File: config.mk
export PLATFORM = ihp-sg13g2
export DESIGN_NAME = ram_access_ctrl
export DESIGN_NICKNAME = d
export VERILOG_FILES = /design/src/rtl/ram_ctrl_pkg.sv /design/src/rtl/rr_arb2.sv /design/src/rtl/ram_access_ctrl.sv
export SDC_FILE = /design/constraint.sdc
export NUM_CORES = 1
export LEC_CHECK = 0
export BUFFER_PORTS_ARGS = -buffer_cell sg13g2_buf_2
export CELL_PAD_IN_SITES_DETAIL_PLACEMENT = 2
export CELL_PAD_IN_SITES_GLOBAL_PLACEMENT = 2
export CORE_MARGIN = 20
export CORE_UTILIZATION = 25
export CTS_BUF_LIST = sg13g2_buf_16
export DETAILED_ROUTE_END_ITERATION = 6
export PLACE_DENSITY_LB_ADDON = 0.1
export SLEW_MARGIN = 30
export SYNTH_ARGS = -nofsm -noshare
export SYNTH_HDL_FRONTEND = slang
export SYNTH_SLANG_ARGS = --single-unit
File: constraint.sdc
create_clock -name clock -period 1.2 [get_ports clock]
set_clock_uncertainty 0.1 [all_clocks]
set_input_delay 0 -clock clock [delete_from_list [all_inputs] [get_ports clock]]
set_output_delay 0 -clock clock [all_outputs]
set_load 0.03 [all_outputs]
File: src/rtl/ram_ctrl_pkg.sv
// Shared types and constants for the RAM access controller slice.
package ram_ctrl_pkg;

  typedef enum logic [1:0] {
    INIT  = 2'd0,
    RUN   = 2'd1,
    CLEAR = 2'd2
  } state_t;

  localparam int DATA_W_DEF = 8;
  localparam int ADDR_W_DEF = 4;

  localparam int REQ_A = 0;
  localparam int REQ_B = 1;

endpackage

File: src/rtl/rr_arb2.sv
// Two-input round-robin arbiter; the pointer flips to the loser after every grant.
module rr_arb2
  import ram_ctrl_pkg::*;
(
  input  logic       clock,
  input  logic       rst_n,
  input  logic [1:0] req,
  input  logic       enable,
  output logic [1:0] gnt
);

  logic prio_b;

  always_comb begin
    gnt = '0;
    if (enable) begin
      if (req[REQ_A] && (!req[REQ_B] || !prio_b)) begin
        gnt[REQ_A] = 1'b1;
      end else if (req[REQ_B]) begin
        gnt[REQ_B] = 1'b1;
      end
    end
  end

  always_ff @(posedge clock or negedge rst_n) begin
    if (!rst_n) begin
      prio_b <= 1'b0;
    end else if (|gnt) begin
      prio_b <= gnt[REQ_A];
    end
  end

endmodule

File: src/rtl/ram_access_ctrl.sv
// Shares one RAM between requesters A and B, sequences RAM clear after reset
// and on command, and returns read data two cycles after the grant.
module ram_access_ctrl
  import ram_ctrl_pkg::*;
#(
  parameter int DATA_W = DATA_W_DEF,
  parameter int ADDR_W = ADDR_W_DEF
) (
  input  logic              clock,
  input  logic              rst_n,
  input  logic              clr_req,
  output logic              clr_ack,
  input  logic              req_a,
  input  logic              req_b,
  input  logic              we_a,
  input  logic              we_b,
  input  logic [ADDR_W-1:0] addr_a,
  input  logic [ADDR_W-1:0] addr_b,
  input  logic [DATA_W-1:0] wdata_a,
  input  logic [DATA_W-1:0] wdata_b,
  output logic              gnt_a,
  output logic              gnt_b,
  output logic              rvalid_a,
  output logic              rvalid_b,
  output logic [DATA_W-1:0] rdata,
  output logic              ram_rst,
  output logic              ram_wr_enb,
  output logic              ram_rd_enb,
  output logic [ADDR_W-1:0] ram_addr,
  output logic [DATA_W-1:0] ram_din,
  input  logic [DATA_W-1:0] ram_dout
);

  state_t            state;
  logic [1:0]        req;
  logic [1:0]        gnt;
  logic              arb_en;
  logic              any_gnt;
  logic              win_we;
  logic [ADDR_W-1:0] win_addr;
  logic [DATA_W-1:0] win_wdata;
  logic              tag_vld;
  logic              tag_own_b;

  always_comb begin
    req        = '0;
    req[REQ_A] = req_a;
    req[REQ_B] = req_b;
  end

  assign arb_en  = (state == RUN) && !clr_req;
  assign any_gnt = |gnt;

  rr_arb2 u_arb (
    .clock  (clock),
    .rst_n  (rst_n),
    .req    (req),
    .enable (arb_en),
    .gnt    (gnt)
  );

  always_comb begin
    win_we    = we_a;
    win_addr  = addr_a;
    win_wdata = wdata_a;
    if (gnt[REQ_B]) begin
      win_we    = we_b;
      win_addr  = addr_b;
      win_wdata = wdata_b;
    end
  end

  assign gnt_a   = gnt[REQ_A];
  assign gnt_b   = gnt[REQ_B];
  assign clr_ack = (state == CLEAR);
  assign rdata   = ram_dout;

  // ram_rst is set from the state being entered, so the RAM clears on the
  // edge that ends the INIT or CLEAR cycle.
  always_ff @(posedge clock or negedge rst_n) begin
    if (!rst_n) begin
      state      <= INIT;
      ram_rst    <= 1'b1;
      ram_wr_enb <= 1'b0;
      ram_rd_enb <= 1'b0;
      ram_addr   <= '0;
      ram_din    <= '0;
      tag_vld    <= 1'b0;
      tag_own_b  <= 1'b0;
      rvalid_a   <= 1'b0;
      rvalid_b   <= 1'b0;
    end else begin
      case (state)
        INIT: begin
          state   <= RUN;
          ram_rst <= 1'b0;
        end
        RUN: begin
          state   <= clr_req ? CLEAR : RUN;
          ram_rst <= clr_req;
        end
        CLEAR: begin
          state   <= RUN;
          ram_rst <= 1'b0;
        end
        default: begin
          state   <= INIT;
          ram_rst <= 1'b1;
        end
      endcase

      ram_wr_enb <= any_gnt && win_we;
      ram_rd_enb <= any_gnt && !win_we;
      if (any_gnt) begin
        ram_addr <= win_addr;
        ram_din  <= win_wdata;
      end

      tag_vld   <= any_gnt && !win_we;
      tag_own_b <= gnt[REQ_B];
      rvalid_a  <= tag_vld && !tag_own_b;
      rvalid_b  <= tag_vld && tag_own_b;
    end
  end

endmodule

== Yosys cells after proc, flatten, opt, wreduce, memory -nomap -nowiden ==
Cells that the tools add are included.

* Add/sub/neg operators: 0
* Multiply operators: 0
* Div/mod/pow operators: 0
* Order comparisons: 0
* Eq/ne operators: 2
* Shifts and indexed selects: 0
* Muxes and demuxes: 10
* Bitwise gates (word level): 0
* Reduce and logical (&&, ||, !) cells: 15

{| class="wikitable"
|+ Operator list
! kind !! count
|-
| 2-to-1 mux 8 bit || 1
|-
| logical AND 1 bit || 6
|-
| logical NOT 1 bit || 5
|-
| 2-to-1 mux 1 bit || 4
|-
| 2-to-1 mux 2 bit || 2
|-
| 2-to-1 mux 4 bit || 1
|-
| case mux 2 bit (2 select lines) || 1
|-
| OR reduction 2 bit || 2
|-
| equality test 2 x 1 -> 1 bit, second input constant || 1
|-
| equality test 2 bit, second input constant || 1
|-
| logical NOT 2 bit || 1
|-
| case mux 1 bit (2 select lines) || 1
|-
| logical OR 1 bit || 1
|}

* Register bits: 21
* Bits in latches: 0
* Memory bits (writable): 0
* Memory bits (read-only): 0
* Input port bits: 39
* Output and inout bits: 28
* Logic and storage cells: 37
* Memories kept: 0

== Logic depth before layout (Yosys ltp) ==
Gate-level depths: netlist of run 1.

* Depth in word-level cells: 8
* Gate-level depth with buffers: 5
* Gate-level depth less buffers: 4

== Cells and area by module ==
From an unflattened synthesis of run 1, not the netlist that was laid out.

* Cell total of the unflattened synthesis: 79
* Area total of the unflattened synthesis: 1803.5 um2

{| class="wikitable"
|+ By module, submodules not included
! module !! times used !! cells each !! area each (um2) !! seq. area each (um2)
|-
| ram_access_ctrl || 1 || 71 || 1691.0 || 979.8
|-
| rr_arb2 || 1 || 8 || 112.5 || 49.0
|}

== Worst setup path before layout of run 1 ==
OpenSTA, ideal clock, no wires.

* Path type: reg-to-reg
* Start point: register state[1]
* End point: register ram_addr[0]
* Library setup time: 0.118 ns
* Arrival: 0.687 ns
* Required time: 0.982 ns
* Slack: 0.295 ns
* Cell stages (with the launch flop): 6
* Buffers on the path: 1
* Period minus slack after synthesis: 0.905 ns
* Cells stage by stage: dfrbpq_1 nor2_2 and4_2 buf_8 a22oi_1 nand2_1

* Longest elaborated chain between the ends: 4
* Elaborated cells on any way between the ends: 5
* Those cells by class: eq/ne (1); mux (2); reduce/logical (2)

{| class="wikitable"
|+ Ends and longest elaborated chain
! what !! RTL line !! source
|-
| start, declared || ram_access_ctrl.sv:34 || <nowiki>state_t state;</nowiki>
|-
| start signal, assigned || ram_access_ctrl.sv:99 || <nowiki>state <= clr_req ? CLEAR : RUN;</nowiki>
|-
| equality test 2 x 1 -> 1 bit || ram_access_ctrl.sv:51 || <nowiki>assign arb_en = (state == RUN) && !clr_req;</nowiki>
|-
| logical AND 1 bit || ram_access_ctrl.sv:51 ||
|-
| 2-to-1 mux 2 bit || rr_arb2.sv:16 || <nowiki>if (enable) begin</nowiki>
|-
| net gnt_a || ram_access_ctrl.sv:21 || <nowiki>output logic gnt_a,</nowiki>
|-
| OR reduction 2 bit || ram_access_ctrl.sv:52 || <nowiki>assign any_gnt = |gnt;</nowiki>
|-
| end signal, assigned || ram_access_ctrl.sv:115 || <nowiki>ram_addr <= win_addr;</nowiki>
|-
| end, declared || ram_access_ctrl.sv:29 || <nowiki>output logic [ADDR_W-1:0] ram_addr,</nowiki>
|}

The timed path passes the listed nets, and every way through them passes these cells.
A chain may end at the register's enable or synchronous reset.

== Worst setup path after layout of run 1 ==
* Start point: input req_b
* End point: register ram_wr_enb

* Longest elaborated chain between the ends: 7
* Elaborated cells on any way between the ends: 10
* Those cells by class: mux (5); reduce/logical (5)

{| class="wikitable"
|+ Ends and longest elaborated chain
! what !! RTL line !! source
|-
| start, declared || ram_access_ctrl.sv:14 || <nowiki>input logic req_b,</nowiki>
|-
| logical NOT 1 bit || rr_arb2.sv:17 || <nowiki>if (req[REQ_A] && (!req[REQ_B] || !prio_b)) begin</nowiki>
|-
| logical OR 1 bit || rr_arb2.sv:17 ||
|-
| logical AND 1 bit || rr_arb2.sv:17 ||
|-
| 2-to-1 mux 1 bit || rr_arb2.sv:17 ||
|-
| 2-to-1 mux 2 bit * || rr_arb2.sv:16 ||
|-
| OR reduction 2 bit or 2-to-1 mux 1 bit (tied branches) || ram_access_ctrl.sv:52, ram_access_ctrl.sv:66 ||
|-
| logical AND 1 bit * || ram_access_ctrl.sv:112 || <nowiki>ram_wr_enb <= any_gnt && win_we;</nowiki>
|-
| end signal, assigned || ram_access_ctrl.sv:112 ||
|-
| end, declared || ram_access_ctrl.sv:27 || <nowiki>output logic ram_wr_enb,</nowiki>
|}

Mark *: on every way between the ends. The rest lies on a longest branch, timed or not.

==> results of run 1 <==
[cell usage in the layout, fill, tap and decap left out, drive strengths merged]
| cell | synthesis | final |
|---|---|---|
| a22oi | 12 | 12 |
| inv | 2 | 5 |
| and4 | 2 | 2 |
| a21oi | 3 | 3 |
| and2 | 1 | 1 |
| dfrbpq | 21 | 21 |
| or2 | 1 | 1 |
| dlygate4sd2 | 0 | 1 |
| buf | 11 | 67 |
| nand2b | 1 | 1 |
| nor2b | 2 | 2 |
| o21ai | 1 | 1 |
| nand2 | 27 | 27 |
| nand3b | 2 | 2 |
| nand3 | 4 | 4 |
| nor2 | 3 | 3 |
| dlygate4sd3 | 0 | 38 |
[routing by layer]
layer	GRT usage, %	vias to the layer above	part of all wire, %
Metal1	-	525	-
Metal3	7.50	8	41
Metal4	0	0	0.32
Metal2	13.8	451	58
Metal5	0	-	0
[metrics by stage]
step	area, um^2	cells	worst slack, ns	util, %
2_1_floorplan	1680	93	0.295	-
3_3_place_gp	2090	139	0.164	33.9
3_5_place_dp	2090	139	0.123	33.9
4_1_cts	2970	186	0.00500	48.1
5_1_grt	3030	191	0.0119	49.1
6_report	3030	191	0.0547	49.1
[Yosys cell counts, drive strengths merged]
| library cell | instances | share of area, % |
|---|---|---|
| nand2 | 27 | 12 |
| dfrbpq | 21 | 61 |
| a21oi | 3 | 1.6 |
| nor2 | 3 | 1.5 |
| inv | 2 | 0.65 |
| and4 | 2 | 1.9 |
| and2 | 1 | 0.54 |
| nand2b | 1 | 0.54 |
| nor2b | 2 | 1.1 |
| nand3b | 2 | 1.5 |
| nand3 | 4 | 2.2 |
| buf | 11 | 6.8 |
| or2 | 1 | 0.54 |
| o21ai | 1 | 0.54 |
| a22oi | 12 | 7.7 |
[flip-flops by register name, indices dropped and copies added (netlist names)]
name and cells:
ram_addr 4, ram_din 8, ram_rst 1, ram_wr_enb 1, rvalid_a 1, rvalid_b 1, state 2, tag_own_b 1
tag_vld 1, u_arb.prio_b 1
[worst register-to-register path: stages (launching register included)]
cell and delay (ns):
sg13g2_dfrbpq_1 0.20, sg13g2_nand2b_1 0.10, sg13g2_nand3b_1 0.08, sg13g2_dlygate4sd3_1 0.39, sg13g2_a21oi_1 0.07
[power breakdown]
part	internal, mW	switching, mW
Sequential	1.19	0.0651
Combinational	0.264	0.343
Clock	0.614	0.230
[final cells by class]
type / count / area share (%)
timing repair buffer: 101 / 40.1
sequential: 21 / 34.0
multi-input combinational: 59 / 17.5
clock buffer: 5 / 7.49
clock inverter: 3 / 0.539
inverter: 2 / 0.359
[cell families (layout without fill, tap and decap cells)]
group,Yosys count,in the layout,synth area share [%]
simple gates,43,43,21.5
flops,21,21,61.2
compound gates,16,16,9.90
buf+inv,13,111,7.45
[path summary, 6_finish.rpt]
path	start	slack, ns	cells past startpoint	to
max	req_b	0.05	6	ram_wr_enb
min	rst_n	0.01	1	u_arb.prio_b
max reg2reg	u_arb.prio_b	0.13	4	tag_vld
min reg2reg	tag_own_b	0.14	1	rvalid_a
max in group asynchronous	rst_n	0.68	2	ram_din[4]
min in group clock	clr_req	0.02	4	ram_wr_enb
[what timing repair did]
item	CTS	global route
endpoints found under the hold margin	25	0
gates resized for setup	0	3
hold buffers	39	0
setup buffers	0	5
endpoints found under the setup margin	0	16
==> results.md, run 1 <==
- Port buffer count: 50
- Row count: 20
- Area used by sequential logic in the layout: 0.00103 mm^2
- Flops & latches, synth: 21
- CP Cell Sequence: dlygate4sd3_1, buf_2, nand2_2, nand3_1, dlygate4sd3_1, a21oi_1
- Insertion delay to the later sink of the worst-skew pair: 0.13 ns
- Worst Setup End Kind: flop
- Fill cells: 383
- Worst slew margin relative to its limit: 90.6%
- Amount of wire on Metal3 after detailed routing: 2330 um
- Weighted congestion at the end of routability-driven global placement: 0.517
- Max Cap Violations: 0
- Distinct cell type count after synthesis: 18
- Outcome: finished clean
- Post-DRT Antenna Nets: 0
- Number of iterations in the first detailed-routing pass: 4
- DIE WIDTH: 122 um
- Wirelength, routed: 5630 um
- Footprint of the multi-input gates: 532 um^2
- Worst EP required: 1.10 ns
- Number of vias after detailed routing: 984
- Critical path's most frequent cell: sg13g2_dlygate4sd3_1
- Final critical-path required period: 1.15 ns
- Kind of cell adding the most delay to the critical path: buffers and inverters
- Number of clock buffers inserted by TritonCTS: 5
- Detail-routed net length per standard cell: 29.5 um
- Final nets: 229
- H-tree depth: 2
- Pins over their fanout limit: 0
- Library cell used as clock root buffer: sg13g2_buf_16
- Number of DRC markers in iteration 0: 32
- # diodes: 0
- Mean cell area of the mapped netlist: 18.1 um^2
- Half-perimeter wire length after detailed placement: 3620 um
- Transition time at the pin with the least slew margin: 0.236 ns
- Routed Metal2 length: 3280 um
- Via count of the first global-routing pass: 1,078
- Antenna violations before repair: 0
- Maximum number of pins on one net before global-route repair: 9
- Core area: 0.00617 mm^2
- Clock tree from TritonCTS: built
- Worst min path class: input port to async pin
- Chip Height: 122 um
- Hold WS: 0.0141 ns
- Max VDD drop: 0.00714 V
- Final Hold Violating Endpoints: 0
- Sum of buffers and inverters on the critical path: 3
- Overall overflow remaining after global route: 0
- Max Freq: 0.873 GHz
- Final setup TNS: 0 ns
- Initial standard-cell utilization of the core: 27.3%
- Largest fanout of any net on the critical path: 5
- Overall Global Routing Usage: 5.13%
- First-pass GRT wire length: 7960 um
- Yosys warning total: 1
- Detailed-route DRC error count: 0
- Delay of the slowest critical-path stage: 0.38 ns
- Max Transition Viols Final: 0
- Pwr per Cell Area: 893 mW/mm^2
- Wire length on Metal4: 18 um
- Worst endpoint data arrival time: 1.05 ns
- Count of final setup violators: 0
- Period utilization: 95.4%
- Nets in the synthesized netlist: 132
- Die area: 0.0149 mm^2
- CTS clock-pin slew for the worst setup and hold paths: 0.02 ns
- Design Power: 2.71 mW
- Pleak: 223 nW
- Worst Setup Start Kind: input port
- Cells after Synth: 93
- Clock sinks: 21
- Share of layout cells above drive strength 1: 32.5%
- P&R area growth vs syn: 80.2%
- Summed instance area of the synthesized netlist: 0.00168 mm^2
- Sequential area share after synthesis: 61.2%
- Well tap count: 0
- Unrepaired setup endpoints after global routing: no
- Crit Path Class: input port to flop
- Slowest-stage cell, CP: sg13g2_dlygate4sd3_1
- Average vias per placed instance: 5.15
- Number of ports placed on the die boundary: 67
- Clock buffer depth: 2
Power figures use the tool's default switching activity.
==> run 2: changes to the inputs <==
- CORE_UTILIZATION: 25 -> 27
- clock period: 1.2 -> 1.4 ns (I/O delays scaled with it)
==> run 2 against run 1 <==
Against the previous run:
- flip-flop and latch count did not move
- sequential share of layout area rose by 1.4 points
- first-iteration DRC count fell by 3.1%
- register-to-register slack improved by 0.09 ns
- design area fell by 3.9%
- count of clock-buffer cells in the layout did not move
- clock power fell by 16%
- non-clock buffer count fell by 8
- routed wire length fell by 3.9%
- cell count fell by 4.2%
- critical path type unchanged
- largest cell class unchanged
==> results.md, run 2 (same netlist as run 1, synthesis figures left out) <==
- Die area: 0.0141 mm^2 (-5.0%)
- Kind of cell adding the most delay to the critical path: buffers and inverters
- Amount of wire on Metal3 after detailed routing: 2380 um (+2.3%)
- Max Transition Viols Final: 0 (unchanged)
- Share of layout cells above drive strength 1: 31.7% (-0.77 points)
- Half-perimeter wire length after detailed placement: 3610 um (-0.20%)
- Clock buffer depth: 2 (unchanged)
- Overall Global Routing Usage: 5.45% (+0.32 points)
- H-tree depth: 2 (unchanged)
- Number of vias after detailed routing: 961 (-2.3%)
- Row count: 20 (unchanged)
- Delay of the slowest critical-path stage: 0.36 ns (-0.02 ns)
- Design Power: 2.28 mW (-16%)
- Routed Metal2 length: 3010 um (-8.4%)
- Sum of buffers and inverters on the critical path: 3 (unchanged)
- Clock tree from TritonCTS: built
- Library cell used as clock root buffer: sg13g2_buf_16
- Final Util: 48.9% (-0.18 points)
- Post-DRT Antenna Nets: 0 (unchanged)
- End of the worst register-to-register path: ram_din[6]
- # diodes: 0 (unchanged)
- Worst slew margin relative to its limit: 90.9% (+0.30 points)
- Pins over their fanout limit: 0 (unchanged)
- Layer with the highest usage after global routing: Metal2
- Routing usage on Metal4: 0% (unchanged)
- Count of final setup violators: 0 (unchanged)
- Average vias per placed instance: 5.25 (+1.9%)
- Worst EP required: 1.31 ns (+0.21 ns)
- Worst reg2reg startpoint: u_arb.prio_b
- Pwr per Cell Area: 784 mW/mm^2 (-12%)
- Port buffer count: 50 (unchanged)
- Well tap count: 0 (unchanged)
- Number of cells traversed by the worst register-to-register path: 5 (+1)
- Detail-routed net length per standard cell: 29.6 um (+0.26%)
- Detailed-route DRC error count: 0 (unchanged)
- Initial standard-cell utilization of the core: 28.3% (+1.0 points)
- Max VDD drop: 0.00399 V (-44%)
- Unrepaired setup endpoints after global routing: no
- Fill cells: 371 (-3.1%)
- Clock sinks: 21 (unchanged)
- Insertion delay to the later sink of the worst-skew pair: 0.13 ns (about the same)
- Outcome: finished clean
- Crit Path Class: input port to flop
- Overall overflow remaining after global route: 0 (unchanged)
- Period utilization: 92.3%
- Count of placed standard cells including taps: 138 (-0.72%)
- Final nets: 221 (-3.5%)
- Weighted congestion at the end of routability-driven global placement: 0.570 (+10%)
- CP Cell Sequence: dlygate4sd3_1, buf_2, nand2b_1, and4_2, buf_1, a22oi_1, nand2_1
- Number of clock buffers inserted by TritonCTS: 5 (unchanged)
- Number of ports placed on the die boundary: 67 (unchanged)
- DIE WIDTH: 119 um (-2.5%)
- Largest Register: ram_din
- Most common library cell in the layout ignoring fill and taps: sg13g2_buf_2
- Maximum number of pins on one net before global-route repair: 9 (unchanged)
- Max Freq: 0.774 GHz
- Hold-fix buffers at CTS: 37 (-5.1%)
- Final critical-path required period: 1.29 ns
- CTS clock-pin slew for the worst setup and hold paths: 0.02 ns (about the same)
- First-pass GRT wire length: 8160 um (+2.5%)
- Metal2 Use GR: 14.4% (+0.64 points)
- Number of flip-flops in the largest register: 8 (unchanged)
- Pleak: 214 nW (-4.2%)
- Final Hold Violating Endpoints: 0 (unchanged)
- Worst min path class: input port to async pin
- P&R area growth vs syn: 73.1%
- PostCTS Resize Cnt: 0 (unchanged)
- Setup fix buffers added after clock tree synthesis: 0 (unchanged)
- Via count of the first global-routing pass: 1,091 (+1.2%)
- Worst endpoint data arrival time: 1.21 ns (+0.16 ns)
- Metal3 demand-to-capacity share in global routing: 8.18% (+0.69 points)
- Number of DRC markers in iteration 0: 31 (-3.1%)
- Most used cells in the layout excluding fill and tap cells: 50 x sg13g2_buf_2, 37 x sg13g2_dlygate4sd3_1, 27 x sg13g2_nand2_1
- Worst reg-to-reg setup slack: 0.22 ns (+0.09 ns)
- Wire length on Metal4: 18 um (unchanged)
- Transition time at the pin with the least slew margin: 0.229 ns (-0.00741 ns)
- Number of iterations in the first detailed-routing pass: 4 (unchanged)
- Largest fanout of any net on the critical path: 8 (+3)
- Leading registers by flop count: ram_din: 8 flops, ram_addr: 4 flops, state: 2 flops
- Final Instance Count excl. Fillers: 183 (-4.2%)
- Core area: 0.00595 mm^2 (-3.5%)
- Chip Height: 119 um (-2.5%)
- Slowest-stage cell, CP: sg13g2_dlygate4sd3_1
- Final setup TNS: 0 ns (unchanged)
- Worst Setup End Kind: flop
- Wirelength, routed: 5410 um (-3.9%)
- Worst Setup Start Kind: input port
- Antenna violations before repair: 0 (unchanged)
- Max Cap Violations: 0 (unchanged)
[run 2: cell count changes in the layout (fill, tap and decap cells not counted)]
| cell | previous run | this run |
|---|---|---|
| sg13g2_nand2_2 | 1 | 0 |
| sg13g2_buf_4 | 1 | 0 |
| sg13g2_dlygate4sd3_1 | 38 | 37 |
| sg13g2_buf_8 | 2 | 0 |
| sg13g2_dlygate4sd2_1 | 1 | 0 |
| sg13g2_buf_1 | 9 | 6 |
| sg13g2_nand2_1 | 26 | 27 |
[run 2: cell type report]
type                       instances  area, um^2  area share (%)
timing repair buffer              93        1100            37.8
inverter                           2        10.9           0.374
multi-input combinational         59         528            18.1
sequential                        21        1030            35.3
clock inverter                     3        16.3           0.561
clock buffer                       5         227            7.79
[run 2: through the flow]
| step | setup WS, ns | cell area [um^2] | hold slack, ns |
|---|---|---|---|
| final | 0.108 | 2910 | 0.00529 |
| after global routing | 0.0400 | 2910 | 0.0197 |
| after CTS | 0.125 | 2910 | 0.00428 |
| after detailed placement | 0.257 | 2060 | -0.0999 |
| after global placement | 0.299 | 2060 | -0.0999 |
| after floorplan | 0.495 | 1680 | -0.0180 |
[run 2: metal layers]
metal	vias to the layer above	share of wire, %
Metal1	508	-
Metal2	447	56
Metal3	6	44
Metal4	0	0.33
Metal5	-	0
[run 2: power breakdown]
part           switching (mW)  total, mW  internal, mW
clock network           0.187      0.713         0.526
logic                   0.290      0.498         0.208
registers              0.0523       1.07          1.02
[run 2: how the worst max path moves through the flow]
stage,from,end,slack (ns),depth (start not counted)
final,req_a,ram_din[6],0.11,7
after global routing,req_a,ram_din[6],0.04,7
after CTS,clr_req,gnt_a,0.12,6
after detailed placement,u_arb.prio_b,ram_din[6],0.26,5
after global placement,state[1],ram_addr[0],0.30,5
after floorplan,state[1],ram_addr[0],0.49,5
[run 2: worst reg2reg max path: cells and delay by family, from the launching register on]
family          cells  stage delay [ns]
simple gates        3             0.46
flops               1             0.19
buf+inv             1             0.19
compound gates      1             0.12
==> run 3: changes to the inputs <==
- CTS_BUF_LIST: sg13g2_buf_16 -> unset
==> run 3 against run 2 <==
Against the previous run:
- clock power is 62% lower
- utilization down 1.0 points
- non-clock buffer count up 8
- highest routed layer unchanged
- register-to-register slack got worse by 0.13 ns
- largest cell class unchanged
- via count grew 0.52%
- combinational power up 4.6%
- sequential power is essentially flat
- global-route usage about the same
- power is 19% lower
- design area is 2.1% lower
==> results.md, run 3 (same netlist as run 1, synthesis figures left out) <==
- Outcome: finished clean
- Chip Height: 119 um (unchanged)
- Via count of the first global-routing pass: 1,120 (+2.7%)
- P&R area growth vs syn: 69.6%
- Number of clock buffers inserted by TritonCTS: 5 (unchanged)
- Part of the power in combinational logic: 28.0% (+6.2 points)
- Antenna violations before repair: 0 (unchanged)
- Transition time at the pin with the least slew margin: 0.229 ns (-0.000104 ns)
- First-pass GRT wire length: 8150 um (-0.17%)
- Crit path setup slack, layout: 0.0520 ns (-0.0558 ns)
- Sw Pwr: 0.478 mW (-9.7%)
- Sw Share: 25.7% (+2.5 points)
- Post-DRT Antenna Nets: 0 (unchanged)
- Maximum number of pins on one net before global-route repair: 9 (unchanged)
- Library cell used as clock root buffer: sg13g2_buf_4
- Number of iterations in the first detailed-routing pass: 4 (unchanged)
- Clock sinks: 21 (unchanged)
- DIE WIDTH: 119 um (unchanged)
- Fill cells: 376 (+1.3%)
- Max VDD drop: 0.00965 V (+140%)
- Worst slew margin relative to its limit: 90.9% (about the same)
- Final Instance Count excl. Fillers: 191 (+4.4%)
- Port buffer count: 50 (unchanged)
- Most common library cell in the layout ignoring fill and taps: sg13g2_buf_2
- Final Util: 47.9% (-1.0 points)
- Area used by sequential logic in the layout: 0.00103 mm^2 (unchanged)
- Worst Setup Start Kind: input port
- Number of ports placed on the die boundary: 67 (unchanged)
- Insertion delay to the later sink of the worst-skew pair: 0.19 ns (+0.06 ns)
- Period utilization: 96.3% (+4.0 points)
- Die area: 0.0141 mm^2 (unchanged)
- Crit Path Class: input port to flop
- Hold WS: 0.149 ns (+0.143 ns)
- Well tap count: 0 (unchanged)
- Final nets: 229 (+3.6%)
- Max Transition Viols Final: 0 (unchanged)
- Number of DRC markers in iteration 0: 55 (+77%)
- Worst Setup End Kind: flop
- Sequential cell fraction of total power: 57.5% (+10 points)
- CTS clock-pin slew for the worst setup and hold paths: 0.04 ns (+0.02 ns)
- Largest fanout of any net on the critical path: 7 (-1)
- Overall Global Routing Usage: 5.42% (-0.029 points)
- Pins over their fanout limit: 0 (unchanged)
- Clock buffer depth: 2 (unchanged)
- Pleak: 215 nW (+0.64%)
- Weighted congestion at the end of routability-driven global placement: 0.570 (unchanged)
- Detailed-route DRC error count: 0 (unchanged)
- Worst min path class: flop to flop
- Half-perimeter wire length after detailed placement: 3610 um (unchanged)
- Unrepaired setup endpoints after global routing: no
- Count of placed standard cells including taps: 138 (unchanged)
- Most used cells in the layout excluding fill and tap cells: 50 x sg13g2_buf_2, 40 x sg13g2_dlygate4sd3_1, 26 x sg13g2_nand2_1
- Internal Dissipation: 1.38 mW (-21%)
- Final critical-path required period: 1.35 ns (+0.0558 ns)
- Clock tree from TritonCTS: built
- Leading registers by flop count: ram_din: 8 flops, ram_addr: 4 flops, state: 2 flops
- Number of flip-flops in the largest register: 8 (unchanged)
- Wirelength, routed: 5420 um (+0.20%)
- Core area: 0.00595 mm^2 (unchanged)
- Share of layout cells above drive strength 1: 31.4% (-0.28 points)
- Largest Register: ram_din
- Number of vias after detailed routing: 966 (+0.52%)
- Row count: 20 (unchanged)
- Max Cap Violations: 0 (unchanged)
- Footprint of the multi-input gates: 537 um^2 (+1.7%)
- Final setup TNS: 0 ns (unchanged)
- Count of final setup violators: 0 (unchanged)
- Clock share of power: 14.5% (-17 points)
- Overall overflow remaining after global route: 0 (unchanged)
- # diodes: 0 (unchanged)
- Pwr per Cell Area: 652 mW/mm^2 (-17%)
- Initial standard-cell utilization of the core: 28.3% (unchanged)
- Final Hold Violating Endpoints: 0 (unchanged)
- Average vias per placed instance: 5.06 (-3.7%)
- Worst endpoint data arrival time: 1.32 ns (+0.11 ns)
- Worst EP required: 1.37 ns (+0.06 ns)
- H-tree depth: 2 (unchanged)
- Max Freq: 0.742 GHz (-4.1%)
- Worst setup slack before clock tree synthesis: 0.257 ns (unchanged)
- Detail-routed net length per standard cell: 28.4 um (-4.0%)
## run 3: final timing paths
path / depth (start not counted) / startpoint / slack (ns) / to
min in group asynchronous: 2 / rst_n / 0.32 / state[1]
worst min register to register: 1 / tag_own_b / 0.15 / rvalid_a
worst max-delay path: 7 / clr_req / 0.05 / ram_din[5]
max in group asynchronous: 3 / rst_n / 0.58 / ram_addr[0]
worst min-delay path: 1 / tag_own_b / 0.15 / rvalid_a
worst max register to register: 5 / state[1] / 0.09 / ram_din[5]
## run 3: power groups by stage
| stage | clock network (mW) | registers (mW) | logic, mW |
|---|---|---|---|
| 4_1_cts | 0.285 | 1.07 | 0.515 |
| 5_1_grt | 0.312 | 1.08 | 0.564 |
| 6_report | 0.270 | 1.07 | 0.521 |
| 3_5_place_dp | 0 | 1.08 | 0.427 |
| 2_1_floorplan | 0 | 1.19 | 0.141 |
| 3_3_place_gp | 0 | 1.08 | 0.415 |
## run 3: critical path, cell delays in order
cell and delay (ns):
sg13g2_dlygate4sd3_1 0.36, sg13g2_buf_2 0.09, sg13g2_nor2_2 0.09, sg13g2_and4_2 0.26
sg13g2_a22oi_1 0.08, sg13g2_dlygate4sd3_1 0.40, sg13g2_nand2_1 0.04
## run 3: final cells by class
class                      count  area share (%)
clock inverter                 3           0.573
timing repair buffer         101            41.6
multi-input combinational     59            18.8
inverter                       2           0.382
sequential                    21            36.1
clock buffer                   5            2.54
## run 3: per-stage QoR
stage	total power, mW	cell area (um^2)
finish	1.86	2850
global route	1.96	2850
CTS	1.87	2810
detailed placement	1.50	2060
global placement	1.49	2060
floorplan	1.33	1680
## run 3: layer usage
metal   part of all wire, %  routed length [um]  up-vias  GRT usage [%]
Metal3                   44                2400        5           8.26
Metal1                    -                   -      526              -
Metal5                    0                   0        -              0
Metal4                 0.59                  32        0              0
Metal2                   55                2990      435           14.2
## run 3: repair_timing
| item | CTS | global route |
|---|---|---|
| endpoints found under the setup margin | 0 | 5 |
| setup buffers | 0 | 5 |
| hold endpoints to repair | 33 | 0 |
| hold buffers | 40 | 0 |
| gates resized for setup | 0 | 2 |
